==> config.mk <==
export PLATFORM = ihp-sg13g2
export DESIGN_NAME = xxd_hexdump_stream
export DESIGN_NICKNAME = d
export VERILOG_FILES = /design/src/rtl/xxd_pkg.sv /design/src/rtl/xxd_hex_char.sv /design/src/rtl/xxd_hexdump_stream.sv
export SDC_FILE = /design/constraint.sdc
export NUM_CORES = 1
export LEC_CHECK = 0
export BUFFER_PORTS_ARGS = -buffer_cell sg13g2_buf_2
export CAP_MARGIN = 20
export CORE_MARGIN = 17
export CORE_UTILIZATION = 25
export CTS_CLUSTER_SIZE = 7
export DETAILED_ROUTE_END_ITERATION = 10
export GPL_TIMING_DRIVEN = 0
export SETUP_SLACK_MARGIN = 0.02
export SLEW_MARGIN = 10
export SYNTH_ARGS = -nofsm -noshare
export SYNTH_HDL_FRONTEND = slang
export SYNTH_SLANG_ARGS = --single-unit
==> constraint.sdc <==
create_clock -name clk -period 1.7 [get_ports clk]
set_input_delay 0.17 -clock clk [delete_from_list [all_inputs] [get_ports clk]]
set_output_delay 0.17 -clock clk [all_outputs]
set_load 0.01 [all_outputs]
==> src/rtl/xxd_pkg.sv <==
// Shared types, character constants and helpers for the xxd hex-dump engine.
// The optional ASCII column is selected with the XXD_ASCII_COL_EN macro.
package xxd_pkg;

   typedef enum logic [3:0] {
      ST_IDLE,
      ST_OFFSET,
      ST_COLON,
      ST_SPACE,
      ST_HEX_HI,
      ST_HEX_LO,
      ST_SEP,
      ST_GET_BYTE,
      ST_PAD,
      ST_ASC_SP,
      ST_ASCII,
      ST_NEWLINE
   } xxd_state_t;

   localparam logic [7:0] CH_COLON = 8'h3a;
   localparam logic [7:0] CH_SPACE = 8'h20;
   localparam logic [7:0] CH_NL    = 8'h0a;
   localparam logic [7:0] CH_DOT   = 8'h2e;

   localparam int MAX_BYTES_PER_LINE = 32;
   localparam int MAX_OFFSET_DIGITS  = 8;

   function automatic logic [7:0] hex_char(input logic [3:0] nib);
      return (nib < 4'd10) ? 8'h30 + {4'h0, nib} : 8'h57 + {4'h0, nib};
   endfunction

   function automatic logic [7:0] asc_char(input logic [7:0] b);
      return (b >= 8'h20 && b <= 8'h7e) ? b : CH_DOT;
   endfunction

   function automatic bit params_ok(input int bpl, input int grp, input int od);
      return bpl >= 1 && bpl <= MAX_BYTES_PER_LINE &&
             grp >= 1 && grp <= bpl &&
             od >= 1 && od <= MAX_OFFSET_DIGITS;
   endfunction

endpackage

==> src/rtl/xxd_hex_char.sv <==
// Nibble to lowercase ASCII hex digit, shared by the offset and byte paths.
module xxd_hex_char
   import xxd_pkg::*;
(
   input  logic [3:0] nib,
   output logic [7:0] ch
);

   assign ch = hex_char(nib);

endmodule

==> src/rtl/xxd_hexdump_stream.sv <==
// Streaming xxd-style hex dump: bytes in, one ASCII character per handshake out.
// Define XXD_ASCII_COL_EN to add the padded printable-character column.
module xxd_hexdump_stream
   import xxd_pkg::*;
#(
   parameter int BYTES_PER_LINE = 16,
   parameter int GROUP          = 2,
   parameter int OFFSET_DIGITS  = 8
) (
   input  logic       clk,
   input  logic       rst_n,
   input  logic [7:0] in_data,
   input  logic       in_valid,
   input  logic       in_last,
   output logic       in_ready,
   output logic [7:0] out_data,
   output logic       out_valid,
   input  logic       out_ready,
   output logic       busy
);

   localparam int OW = 4 * OFFSET_DIGITS;
   localparam int IW = 6;

   if (!params_ok(BYTES_PER_LINE, GROUP, OFFSET_DIGITS)) begin : g_bad_params
      $error("xxd_hexdump_stream: illegal parameter set");
   end

   xxd_state_t    state, state_d;
   logic [OW-1:0] offset, off_sh;
   logic [IW-1:0] idx, grp;
   logic [2:0]    dig;
   logic [7:0]    cur, off_ch, byte_ch;
   logic          last_q, busy_q, line_end, grp_end;

   assign off_sh   = offset >> {dig, 2'b00};
   assign line_end = last_q || (idx == IW'(BYTES_PER_LINE - 1));
   assign grp_end  = (grp == IW'(GROUP - 1));
   assign busy     = busy_q;

   xxd_hex_char u_off_hex (.nib(off_sh[3:0]), .ch(off_ch));
   xxd_hex_char u_byte_hex (
      .nib((state == ST_HEX_HI) ? cur[7:4] : cur[3:0]),
      .ch (byte_ch)
   );

`ifdef XXD_ASCII_COL_EN
   localparam int HEX_FULL = 2 * BYTES_PER_LINE + (BYTES_PER_LINE - 1) / GROUP;
   localparam int LBW = (BYTES_PER_LINE > 1) ? $clog2(BYTES_PER_LINE) : 1;

   logic [7:0]    line_buf [BYTES_PER_LINE];
   logic [6:0]    hex_cnt;
   logic [IW-1:0] aidx, idx_n;
   logic          sp_cnt, hex_done;

   // hex_done: the character now on the bus completes the hex column width
   assign hex_done = (hex_cnt == 7'(HEX_FULL - 1));
   assign idx_n    = idx + IW'(1);

   always_ff @(posedge clk or negedge rst_n) begin
      if (!rst_n) begin
         hex_cnt <= '0;
         aidx    <= '0;
         sp_cnt  <= 1'b0;
         for (int i = 0; i < BYTES_PER_LINE; i++) line_buf[i] <= '0;
      end else begin
         unique case (state)
            ST_IDLE: if (in_valid) begin
               hex_cnt     <= '0;
               aidx        <= '0;
               sp_cnt      <= 1'b0;
               line_buf[0] <= in_data;
            end
            ST_GET_BYTE: if (in_valid) line_buf[idx_n[LBW-1:0]] <= in_data;
            ST_HEX_HI, ST_HEX_LO, ST_SEP, ST_PAD:
               if (out_ready) hex_cnt <= hex_cnt + 7'd1;
            ST_ASC_SP: if (out_ready) sp_cnt <= ~sp_cnt;
            ST_ASCII:  if (out_ready) aidx <= aidx + IW'(1);
            default: ;
         endcase
      end
   end
`endif

   always_comb begin
      state_d   = state;
      in_ready  = 1'b0;
      out_valid = 1'b0;
      out_data  = 8'h00;
      unique case (state)
         ST_IDLE: begin
            in_ready = 1'b1;
            if (in_valid) state_d = ST_OFFSET;
         end
         ST_OFFSET: begin
            out_valid = 1'b1;
            out_data  = off_ch;
            if (out_ready && dig == 3'd0) state_d = ST_COLON;
         end
         ST_COLON: begin
            out_valid = 1'b1;
            out_data  = CH_COLON;
            if (out_ready) state_d = ST_SPACE;
         end
         ST_SPACE: begin
            out_valid = 1'b1;
            out_data  = CH_SPACE;
            if (out_ready) state_d = ST_HEX_HI;
         end
         ST_HEX_HI: begin
            out_valid = 1'b1;
            out_data  = byte_ch;
            if (out_ready) state_d = ST_HEX_LO;
         end
         ST_HEX_LO: begin
            out_valid = 1'b1;
            out_data  = byte_ch;
            if (out_ready) begin
               if (line_end) begin
`ifdef XXD_ASCII_COL_EN
                  state_d = hex_done ? ST_ASC_SP : ST_PAD;
`else
                  state_d = ST_NEWLINE;
`endif
               end else begin
                  state_d = grp_end ? ST_SEP : ST_GET_BYTE;
               end
            end
         end
         ST_SEP: begin
            out_valid = 1'b1;
            out_data  = CH_SPACE;
            if (out_ready) state_d = ST_GET_BYTE;
         end
         ST_GET_BYTE: begin
            in_ready = 1'b1;
            if (in_valid) state_d = ST_HEX_HI;
         end
`ifdef XXD_ASCII_COL_EN
         ST_PAD: begin
            out_valid = 1'b1;
            out_data  = CH_SPACE;
            if (out_ready && hex_done) state_d = ST_ASC_SP;
         end
         ST_ASC_SP: begin
            out_valid = 1'b1;
            out_data  = CH_SPACE;
            if (out_ready && sp_cnt) state_d = ST_ASCII;
         end
         ST_ASCII: begin
            out_valid = 1'b1;
            out_data  = asc_char(line_buf[aidx[LBW-1:0]]);
            if (out_ready && aidx == idx) state_d = ST_NEWLINE;
         end
`endif
         ST_NEWLINE: begin
            out_valid = 1'b1;
            out_data  = CH_NL;
            if (out_ready) state_d = ST_IDLE;
         end
         default: state_d = ST_IDLE;
      endcase
   end

   always_ff @(posedge clk or negedge rst_n) begin
      if (!rst_n) begin
         state  <= ST_IDLE;
         offset <= '0;
         idx    <= '0;
         grp    <= '0;
         dig    <= '0;
         cur    <= '0;
         last_q <= 1'b0;
         busy_q <= 1'b0;
      end else begin
         state <= state_d;
         unique case (state)
            ST_IDLE: if (in_valid) begin
               cur    <= in_data;
               last_q <= in_last;
               idx    <= '0;
               grp    <= '0;
               dig    <= 3'(OFFSET_DIGITS - 1);
               busy_q <= 1'b1;
            end
            ST_OFFSET: if (out_ready && dig != 3'd0) dig <= dig - 3'd1;
            ST_HEX_LO: if (out_ready) grp <= grp_end ? '0 : grp + IW'(1);
            ST_GET_BYTE: if (in_valid) begin
               cur    <= in_data;
               last_q <= in_last;
               idx    <= idx + IW'(1);
            end
            // a full line advances the offset; the dump's final line rewinds it
            ST_NEWLINE: if (out_ready) begin
               idx <= '0;
               if (last_q) begin
                  offset <= '0;
                  busy_q <= 1'b0;
               end else begin
                  offset <= offset + OW'(BYTES_PER_LINE);
               end
            end
            default: ;
         endcase
      end
   end

endmodule

==> results.cfg, run 1 <==
[detailed_routing]
vias = 3407
avgRoutedWirePerCell_microns = 25.7
wl_metal3_microns = 5760
ant_nets = 0
avgViaCountPerCell = 6.44
wl_metal2_microns = 7180
drc_errors = 0
drt_iter0_markers = 189
drt-pass1-iter-count = 4
wl_metal4_microns = 646
routed_wl_microns = 13600

[die]
die_h_microns = 197
dieArea_sq_um = 38700
ios = 24
dieWidth_microns = 197
coreArea_sq_um = 25800
fp-row-count = 42
tap_cells = 0
initial_core_util_pct = 25.7

[cts]
cts_tree = done
clk_path_buf_depth = 2
hold_buffers = 0
cts.clk_slew.worst_paths_ns = 0.03
clkSinkCount = 57
clk_latency_ns = 0.29
cts_buffers = 17
cts.htree.levels = 4
root_buffer = buf_8

[sta]
period_minus_slack_ns = 1.71
worst_slack_ns = -0.00820
max_freq_ghz = 0.585
fin_crit_sh_pct = 100
tightestPinTransition_ns = 0.383
fin_hold_ws_ns = 0.0663
drv_fanout = 1
rsz0062_at_grt = true
finClkSkew_ns = 0.00475
final-setup-viol-count = 3
slew_viol_final = 0
slew_headroom_pct = 84.7
hold_viol = 0

[synthesis]
syn_nets = 444
synth_ff_type = dfrbpq_1
synth_cell_types = 36
ys_warn_count = 1
syn_area_sq_um = 6610
synthCells = 431
ys_ff_latch = 57
ys_seq_area_share_pct = 42.2
avgSynthCellArea_sq_um = 15.3

[global_route]
grt_pass1_wl_microns = 21400
grt-ovfl-total = 0
grt_pass1_vias = 3305
antenna_found_initial = 0
track_usage_pct = 4.80
grt_max_degree = 17

[setup_path]
critPathMaxFanout = 2
critPathMaxStageDelay_ns = 0.23
cp-end-kind = output port
cp.arrival_ns = 1.54
crit_type = reg -> out
r2r_start = offset[5]$_DFFE_PN0P_
worstSetupStartpointType = flip-flop
path_cells = buf_2 > mux2_1 > a221oi_1 > nor3_2 > o21ai_1 > a221oi_1 > nor2_1 > buf_2
startpoint = dig[1]$_DFFE_PN0P_
cp_slowest_cell = a221oi_1
cp.required_ns = 1.53

[hold_path]
hp-start = in_data[1]
min-delay-path-class = in -> reg

[status]
status = finished with violations
failed_checks = fanout limit, setup timing

[placement]
dp.cells = 481
io_buffers = 21
post-dp-hpwl_microns = 9920
finalWeightedCongestion = 0.469

[cells_and_area]
drive_above_1_share_pct = 17.6
final_cells = 529
fillCellCount = 1667
syn_to_final_growth_pct = 25.4
utilization_pct = 32.2
final_nets = 537
diodes = 0

[power]
ir_drop_mv = 10.0
p_per_area_nw_per_um2 = 805
leakage_nw = 1150

[job]
cap_violations = 0
## cell usage after synthesis, types with 4 or more instances
| master | instances | area share (%) |
|---|---|---|
| nor3_1 | 17 | 2.3 |
| nor4_1 | 5 | 0.82 |
| buf_1 | 17 | 1.9 |
| buf_2 | 10 | 1.4 |
| nor2b_1 | 6 | 0.82 |
| nand3_1 | 14 | 1.9 |
| inv_1 | 12 | 0.99 |
| nand2_1 | 44 | 4.8 |
| a21o_1 | 15 | 2.9 |
| and2_1 | 13 | 1.8 |
| buf_4 | 4 | 0.88 |
| mux2_1 | 27 | 7.4 |
| nand2b_1 | 13 | 1.8 |
| a21oi_1 | 11 | 1.5 |
| nor2_1 | 50 | 5.5 |
| o21ai_1 | 44 | 6.0 |
| xnor2_1 | 6 | 1.3 |
| xor2_1 | 14 | 3.1 |
| a221oi_1 | 7 | 1.5 |
| nand4_1 | 16 | 2.6 |
| dfrbpq_1 | 57 | 42 |
## worst max-delay path, delay by kind of cell, from the launching register on
kind | cells | cell delay (ns)
and+or+nand+nor | 2 | 0.20
AOI/OAI and AO/OA | 3 | 0.51
muxes | 1 | 0.15
buffers and inverters | 2 | 0.19
DFF | 1 | 0.19
## sequential cells by signal, indices dropped and copies added, names as in the netlist
register / flops
idx: 6
state: 4
busy: 1
cur: 8
grp: 6
last_q: 1
dig: 3
offset: 28
## path summary, 6_finish.rpt
check / end / slack (ns) / depth (start not counted)
worst max-delay path: out_data[4] / -0.008 / 8
worst min-delay path: cur[1]$_DFFE_PN0P_ / 0.07 / 2
worst max register to register: offset[31]$_DFFE_PN0P_ / 0.17 / 8
worst min register to register: busy$_DFFE_PN0P_ / 0.30 / 2
max in group asynchronous: dig[2]$_DFFE_PN0P_ / 0.92 / 4
min in group asynchronous: grp[5]$_DFFE_PN0P_ / 0.22 / 2
## cell type report
class	instances	area, sq um	area share (%)
timing repair buffer	75	784	9.45
sequential	57	2800	33.7
buffer	33	385	4.64
multi-input combinational	327	3470	41.8
clock buffer	17	749	9.04
clock inverter	7	38.1	0.459
inverter	12	65.3	0.788
tie	1	7.26	0.0875
## repair_timing
action	CTS	global route
resized for setup	34	10
setup endpoints to repair	13	19
pin swaps	11	13
setup buffers	20	5
## logic make-up after synthesis
group,after synthesis,synth area share (%)
flip-flops,57,42.2
AND/OR/NAND/NOR,198,26.6
buffers and inverters,46,6.17
XOR/XNOR,20,4.39
other,1,0.110
multiplexers,29,8.01
AO/OA/AOI/OAI,80,12.5
## through the flow
step | power (mW) | setup slack (ns) | instance area [sq um] | TNS [ns]
3_5_place_dp | 4.31 | -0.243 | 7010 | -0.744
5_1_grt | 7.02 | -0.138 | 8290 | -0.545
6_report | 6.68 | -0.00820 | 8290 | -0.0162
4_1_cts | 6.61 | -0.0180 | 8190 | -0.0513
2_1_floorplan | 3.70 | 0.327 | 6610 | 0
3_3_place_gp | 4.20 | 0.0660 | 6800 | 0
## cells in the final DEF (no fill, tap or decap), types with 3 or more instances in the layout
master / netlist / layout
a21o_1: 15 / 15
a21oi_1: 11 / 11
a221oi_1: 7 / 7
a22oi_1: 3 / 3
and2_1: 13 / 13
and3_1: 3 / 3
buf_1: 17 / 54
buf_16: 0 / 19
buf_2: 10 / 35
buf_4: 4 / 6
buf_8: 3 / 11
dfrbpq_1: 57 / 55
inv_1: 12 / 19
mux2_1: 27 / 27
nand2_1: 44 / 42
nand2b_1: 13 / 11
nand3_1: 14 / 14
nand4_1: 16 / 16
nor2_1: 50 / 48
nor2b_1: 6 / 5
nor3_1: 17 / 12
nor3_2: 1 / 6
nor4_1: 5 / 5
o21ai_1: 44 / 44
or3_1: 3 / 3
or4_1: 3 / 3
xnor2_1: 6 / 6
xor2_1: 14 / 14
## report_power, final
group | internal, mW | switching (mW) | total [mW]
Sequential | 2.19 | 0.134 | 2.32
Combinational | 1.20 | 1.22 | 2.42
Clock | 1.42 | 0.518 | 1.94
## metal layers
layer / vias to the layer above / global-route usage [%] / part of all wire, %
Metal5: - / 0 / 0.26
Metal2: 1537 / 12.3 / 53
Metal3: 137 / 7.41 / 42
Metal4: 2 / 0 / 4.7
Metal1: 1731 / - / -
No activity file was read; power rests on OpenSTA's default activity.
==> run 2: changes to the inputs <==
--- a/config.mk
+++ b/config.mk
@@ -12,7 +12,8 @@
 export CTS_CLUSTER_SIZE = 7
 export DETAILED_ROUTE_END_ITERATION = 10
 export GPL_TIMING_DRIVEN = 0
-export SETUP_SLACK_MARGIN = 0.02
+export SETUP_SLACK_MARGIN = 0.2
+export SKIP_CTS_REPAIR_TIMING = 1
 export SLEW_MARGIN = 10
 export SYNTH_ARGS = -nofsm -noshare
 export SYNTH_HDL_FRONTEND = slang
==> run 2 against run 1 <==
  * The flow still finishes with violations (fanout limit, setup timing)
  * Critical path type unchanged
  * Die area did not move
  * Sequential cell count unchanged
  * Worst setup slack worse by 0.10 ns
  * Utilization grew 0.28 points
  * Clock skew about the same
  * Clock-buffer cell count unchanged
  * Sequential share of layout area fell by 0.25 points
  * Clock power about the same
==> results.cfg, run 2 (synthesized netlist as in run 1, its figures left out) <==
[cells_and_area]
regMostFlops = offset
final_cell_mix = 56 x buf_1, 53 x dfrbpq_1, 47 x nor2_1, 44 x o21ai_1, 42 x nand2_1
multiInputGateArea_sq_um = 3480
seq_area_sq_um = 2800
final_common_cell = buf_1
drive_above_1_share_pct = 19.1
syn_to_final_growth_pct = 26.5
fillCellCount = 1672
largest_reg_flops = 28
postLayoutCellArea_sq_um = 8370
diodes = 0
reg_top3 = offset x28, cur x8
final_cells = 535
final_nets = 543

[sta]
final-setup-viol-count = 3
hold_viol = 0
max_freq_ghz = 0.552
slew_viol_final = 0
worst_slack_ns = -0.112
period_minus_slack_ns = 1.81
finClkSkew_ns = 0.00504
slew_headroom_pct = 84.3
tightestPinTransition_ns = 0.394
rsz0062_at_grt = true
drv_fanout = 1
fin_crit_sh_pct = 107

[cts]
clkSinkCount = 57
root_buffer = buf_8
cts_buffers = 17
cts.clk_slew.worst_paths_ns = 0.03
clk_latency_ns = 0.29
cts.htree.levels = 4
cts_tree = done
clk_path_buf_depth = 2

[detailed_routing]
avgRoutedWirePerCell_microns = 25.9
wl_metal3_microns = 5800
avgViaCountPerCell = 6.60
wl_metal4_microns = 590
vias = 3529
routed_wl_microns = 13800
drc_errors = 0
wl_metal2_microns = 7400
drt_iter0_markers = 248
ant_nets = 0
drt-pass1-iter-count = 4

[power]
ir_drop_mv = 9.49
p_per_area_nw_per_um2 = 804
netSwitchingFraction_pct = 28.2
power.share.combinational_pct = 36.6
p_int_mw = 4.83
leakage_nw = 1140
seq_power_share_pct = 34.5
power_frac_clock_pct = 28.9
power.switching_mw = 1.90

[global_route]
grt_pass1_wl_microns = 20400
track_usage_pct = 4.58
antenna_found_initial = 0
grt-ovfl-total = 0
grt_pass1_vias = 3239
grt_max_degree = 17

[setup_path]
cp-end-kind = output port
cp.required_ns = 1.53
worstSetupStartpointType = flip-flop
reg2reg_slack_ns = 0.16
cp.arrival_ns = 1.64
crit_type = reg -> out
critPathMaxFanout = 5

[die]
dieWidth_microns = 197
tap_cells = 0
coreArea_sq_um = 25800
initial_core_util_pct = 25.7
die_h_microns = 197
dieArea_sq_um = 38700
ios = 24
fp-row-count = 42

[job]
cap_violations = 0

[placement]
post-dp-hpwl_microns = 9920
finalWeightedCongestion = 0.469
dpl-instance-area_sq_um = 7010
dp.cells = 481
io_buffers = 21

[hold_path]
min-delay-path-class = in -> reg

[status]
status = finished with violations
failed_checks = fanout limit, setup timing
==> run 2: worst paths after layout <==
kind                                            from                 end  depth (start not counted)
worst max-delay path              dig[0]$_DFFE_PN0P_         out_data[1]                         11
worst min-delay path                      in_data[1]  cur[1]$_DFFE_PN0P_                          2
worst max register to register  state[3]$_DFFE_PN0P_  grp[5]$_DFFE_PN0P_                          8
worst min register to register      busy$_DFFE_PN0P_    busy$_DFFE_PN0P_                          2
max in group asynchronous                      rst_n  dig[2]$_DFFE_PN0P_                          4
min in group asynchronous                      rst_n  grp[5]$_DFFE_PN0P_                          2
==> run 2: layout make-up <==
type                       count  share of cell area [%]
clock inverter                 7                   0.455
clock buffer                  17                    8.96
buffer                        34                    5.12
multi-input combinational    327                    41.6
tie                            1                  0.0867
sequential                    57                    33.5
timing repair buffer          80                    9.52
inverter                      12                   0.824
==> run 2: power by group through the flow <==
| stage | Combinational (mW) | Clock [mW] | Sequential [mW] |
|---|---|---|---|
| after floorplan | 1.40 | 0 | 2.29 |
| after global placement | 1.88 | 0 | 2.32 |
| after detailed placement | 1.98 | 0 | 2.33 |
| after CTS | 2.00 | 1.96 | 2.31 |
| after global routing | 2.67 | 2.04 | 2.35 |
| final | 2.46 | 1.94 | 2.32 |
==> run 2: worst max-delay path, stage by stage (launching register included) <==
cell	delay [ns]
dfrbpq_1	0.16
buf_2	0.08
buf_8	0.08
buf_2	0.11
mux2_1	0.16
nor2_1	0.05
nor3_2	0.16
buf_2	0.14
nor2b_1	0.10
mux2_1	0.11
a21o_1	0.10
buf_2	0.09
==> run 2: through the flow <==
stage | power (mW) | worst slack, ns | TNS, ns | utilization (%) | hold slack (ns)
6_report | 6.72 | -0.112 | -0.243 | 32.5 | 0.0659
5_1_grt | 7.06 | -0.213 | -0.834 | 32.5 | 0.0546
4_1_cts | 6.28 | -0.556 | -2.69 | 30.3 | 0.0610
3_5_place_dp | 4.31 | -0.243 | -0.744 | 27.2 | 0.291
3_3_place_gp | 4.20 | 0.0660 | 0 | 26.4 | 0.293
2_1_floorplan | 3.70 | 0.327 | 0 | - | 0.267
==> run 2: metal layers <==
| layer | up-vias | track usage [%] | share of wire [%] |
|---|---|---|---|
| Metal3 | 155 | 7.39 | 42 |
| Metal4 | 5 | 0 | 4.3 |
| Metal2 | 1626 | 11.4 | 53 |
| Metal5 | - | 0 | 0.35 |
| Metal1 | 1743 | - | - |
==> run 3: changes to the inputs <==
--- a/config.mk
+++ b/config.mk
@@ -12,7 +12,7 @@
 export CTS_CLUSTER_SIZE = 7
 export DETAILED_ROUTE_END_ITERATION = 10
 export GPL_TIMING_DRIVEN = 0
-export SETUP_SLACK_MARGIN = 0.2
+export SETUP_SLACK_MARGIN = 0.05
 export SKIP_CTS_REPAIR_TIMING = 1
 export SLEW_MARGIN = 10
 export SYNTH_ARGS = -nofsm -noshare
==> run 3 against run 2 <==
  * The run still ends with fanout limit, setup timing unresolved
  * Combinational power shrank 8.9%
  * First-iteration DRC count shrank 22%
  * Global-route usage is the same
  * Worst setup slack gained 0.0021 ns
  * Utilization shrank 1.1 points
  * Sequential share of layout area grew 1.1 points
  * Maximum frequency grew 0.12%
  * Die area is the same
  * Power shrank 3.4%
  * Cell area shrank 3.3%
  * Clock power is essentially flat
  * Non-clock buffer count shrank 15
  * Largest cell class unchanged
==> results.cfg, run 3 (synthesized netlist as in run 1, its figures left out) <==
[power]
p_per_area_nw_per_um2 = 803
ir_drop_mv = 11.2
leakage_nw = 1150

[cts]
cts.htree.levels = 4
cts_buffers = 17
cts.clk_slew.worst_paths_ns = 0.03
cts_tree = done
root_buffer = buf_8
clk_latency_ns = 0.29
clk_path_buf_depth = 2
clkSinkCount = 57

[placement]
io_buffers = 21
finalWeightedCongestion = 0.469
post-dp-hpwl_microns = 9920
dpl-instance-area_sq_um = 7010

[sta]
hold_viol = 0
max_freq_ghz = 0.552
tightestPinTransition_ns = 0.383
slew_headroom_pct = 84.7
drv_fanout = 1
period_minus_slack_ns = 1.81
worst_slack_ns = -0.110
rsz0062_at_grt = true
fin_crit_sh_pct = 106
finClkSkew_ns = 0.00382
slew_viol_final = 0
final-setup-viol-count = 4

[job]
cap_violations = 0

[setup_path]
cp.required_ns = 1.53
crit_type = reg -> out
cp-end-kind = output port
critPathMaxStageDelay_ns = 0.16
path_cells = buf_2 > buf_8 > buf_2 > mux2_1 > nor2_1 > nor3_2 > buf_2 > nor2b_1 > mux2_1 > a21o_1 > buf_2
cp_common_cell = buf_2
cpLargestDelayFamily = buffers and inverters
worstSetupStartpointType = flip-flop
cp_slowest_cell = dfrbpq_1
critPathMaxFanout = 5
path_buf_inv = 5
cp.arrival_ns = 1.64

[die]
tap_cells = 0
coreArea_sq_um = 25800
ios = 24
dieArea_sq_um = 38700
initial_core_util_pct = 25.7
die_h_microns = 197
fp-row-count = 42
dieWidth_microns = 197

[cells_and_area]
final_nets = 528
largest_reg_flops = 28
final_cell_mix = 56 x dfrbpq_1, 51 x buf_1, 48 x nor2_1, 44 x o21ai_1, 43 x nand2_1
drive_above_1_share_pct = 16.2
syn_to_final_growth_pct = 22.3
postLayoutCellArea_sq_um = 8090
utilization_pct = 31.4
diodes = 0
final_common_cell = dfrbpq_1
reg_top3 = offset x28, cur x8
regMostFlops = offset

[global_route]
grt_pass1_vias = 3239
antenna_found_initial = 0
track_usage_pct = 4.58
grt_max_degree = 17
grt_pass1_wl_microns = 20400
grt-ovfl-total = 0

[detailed_routing]
drt-pass1-iter-count = 4
drt_iter0_markers = 193
vias = 3351
drc_errors = 0
routed_wl_microns = 13300
avgViaCountPerCell = 6.44
avgRoutedWirePerCell_microns = 25.6
ant_nets = 0

[status]
failed_checks = fanout limit, setup timing
status = finished with violations

[hold_path]
min-delay-path-class = in -> reg
## run 3: final timing paths
kind | startpoint | endpoint | slack, ns | cells after the start
setup / recovery | dig[0]$_DFFE_PN0P_ | out_data[1] | -0.11 | 11
hold / removal | in_data[1] | cur[1]$_DFFE_PN0P_ | 0.07 | 2
setup reg to reg | state[3]$_DFFE_PN0P_ | grp[5]$_DFFE_PN0P_ | 0.13 | 8
hold reg to reg | busy$_DFFE_PN0P_ | busy$_DFFE_PN0P_ | 0.30 | 2
max in group asynchronous | rst_n | dig[2]$_DFFE_PN0P_ | 0.91 | 4
min in group asynchronous | rst_n | grp[5]$_DFFE_PN0P_ | 0.22 | 2
## run 3: metrics by stage
step | std cells | hold slack (ns) | power, mW | TNS [ns] | worst slack (ns)
2_1_floorplan | 431 | 0.267 | 3.70 | 0 | 0.327
3_3_place_gp | 452 | 0.293 | 4.20 | 0 | 0.0660
3_5_place_dp | 481 | 0.291 | 4.31 | -0.744 | -0.243
4_1_cts | 505 | 0.0610 | 6.28 | -2.69 | -0.556
5_1_grt | 520 | 0.0547 | 6.83 | -0.863 | -0.223
6_report | 520 | 0.0670 | 6.49 | -0.274 | -0.110
## run 3: layer usage
layer	GRT usage [%]	vias to the layer above	wire (microns)
Metal1	-	1714	-
Metal2	11.4	1511	7020
Metal3	7.39	126	5720
Metal4	0	0	593
Metal5	0	-	0
## run 3: layout make-up
class | instances | area [sq um]
fill | 1693 | 17700
multi-input combinational | 327 | 3450
sequential | 57 | 2790
clock buffer | 17 | 749
timing repair buffer | 65 | 599
buffer | 34 | 379
inverter | 12 | 67.1
clock inverter | 7 | 38.1
tie | 1 | 7.26
## run 3: power breakdown
group / switching (mW) / total [mW] / internal (mW)
Combinational: 1.18 / 2.24 / 1.06
Sequential: 0.129 / 2.31 / 2.19
Clock: 0.522 / 1.94 / 1.42
Total: 1.83 / 6.49 / 4.66
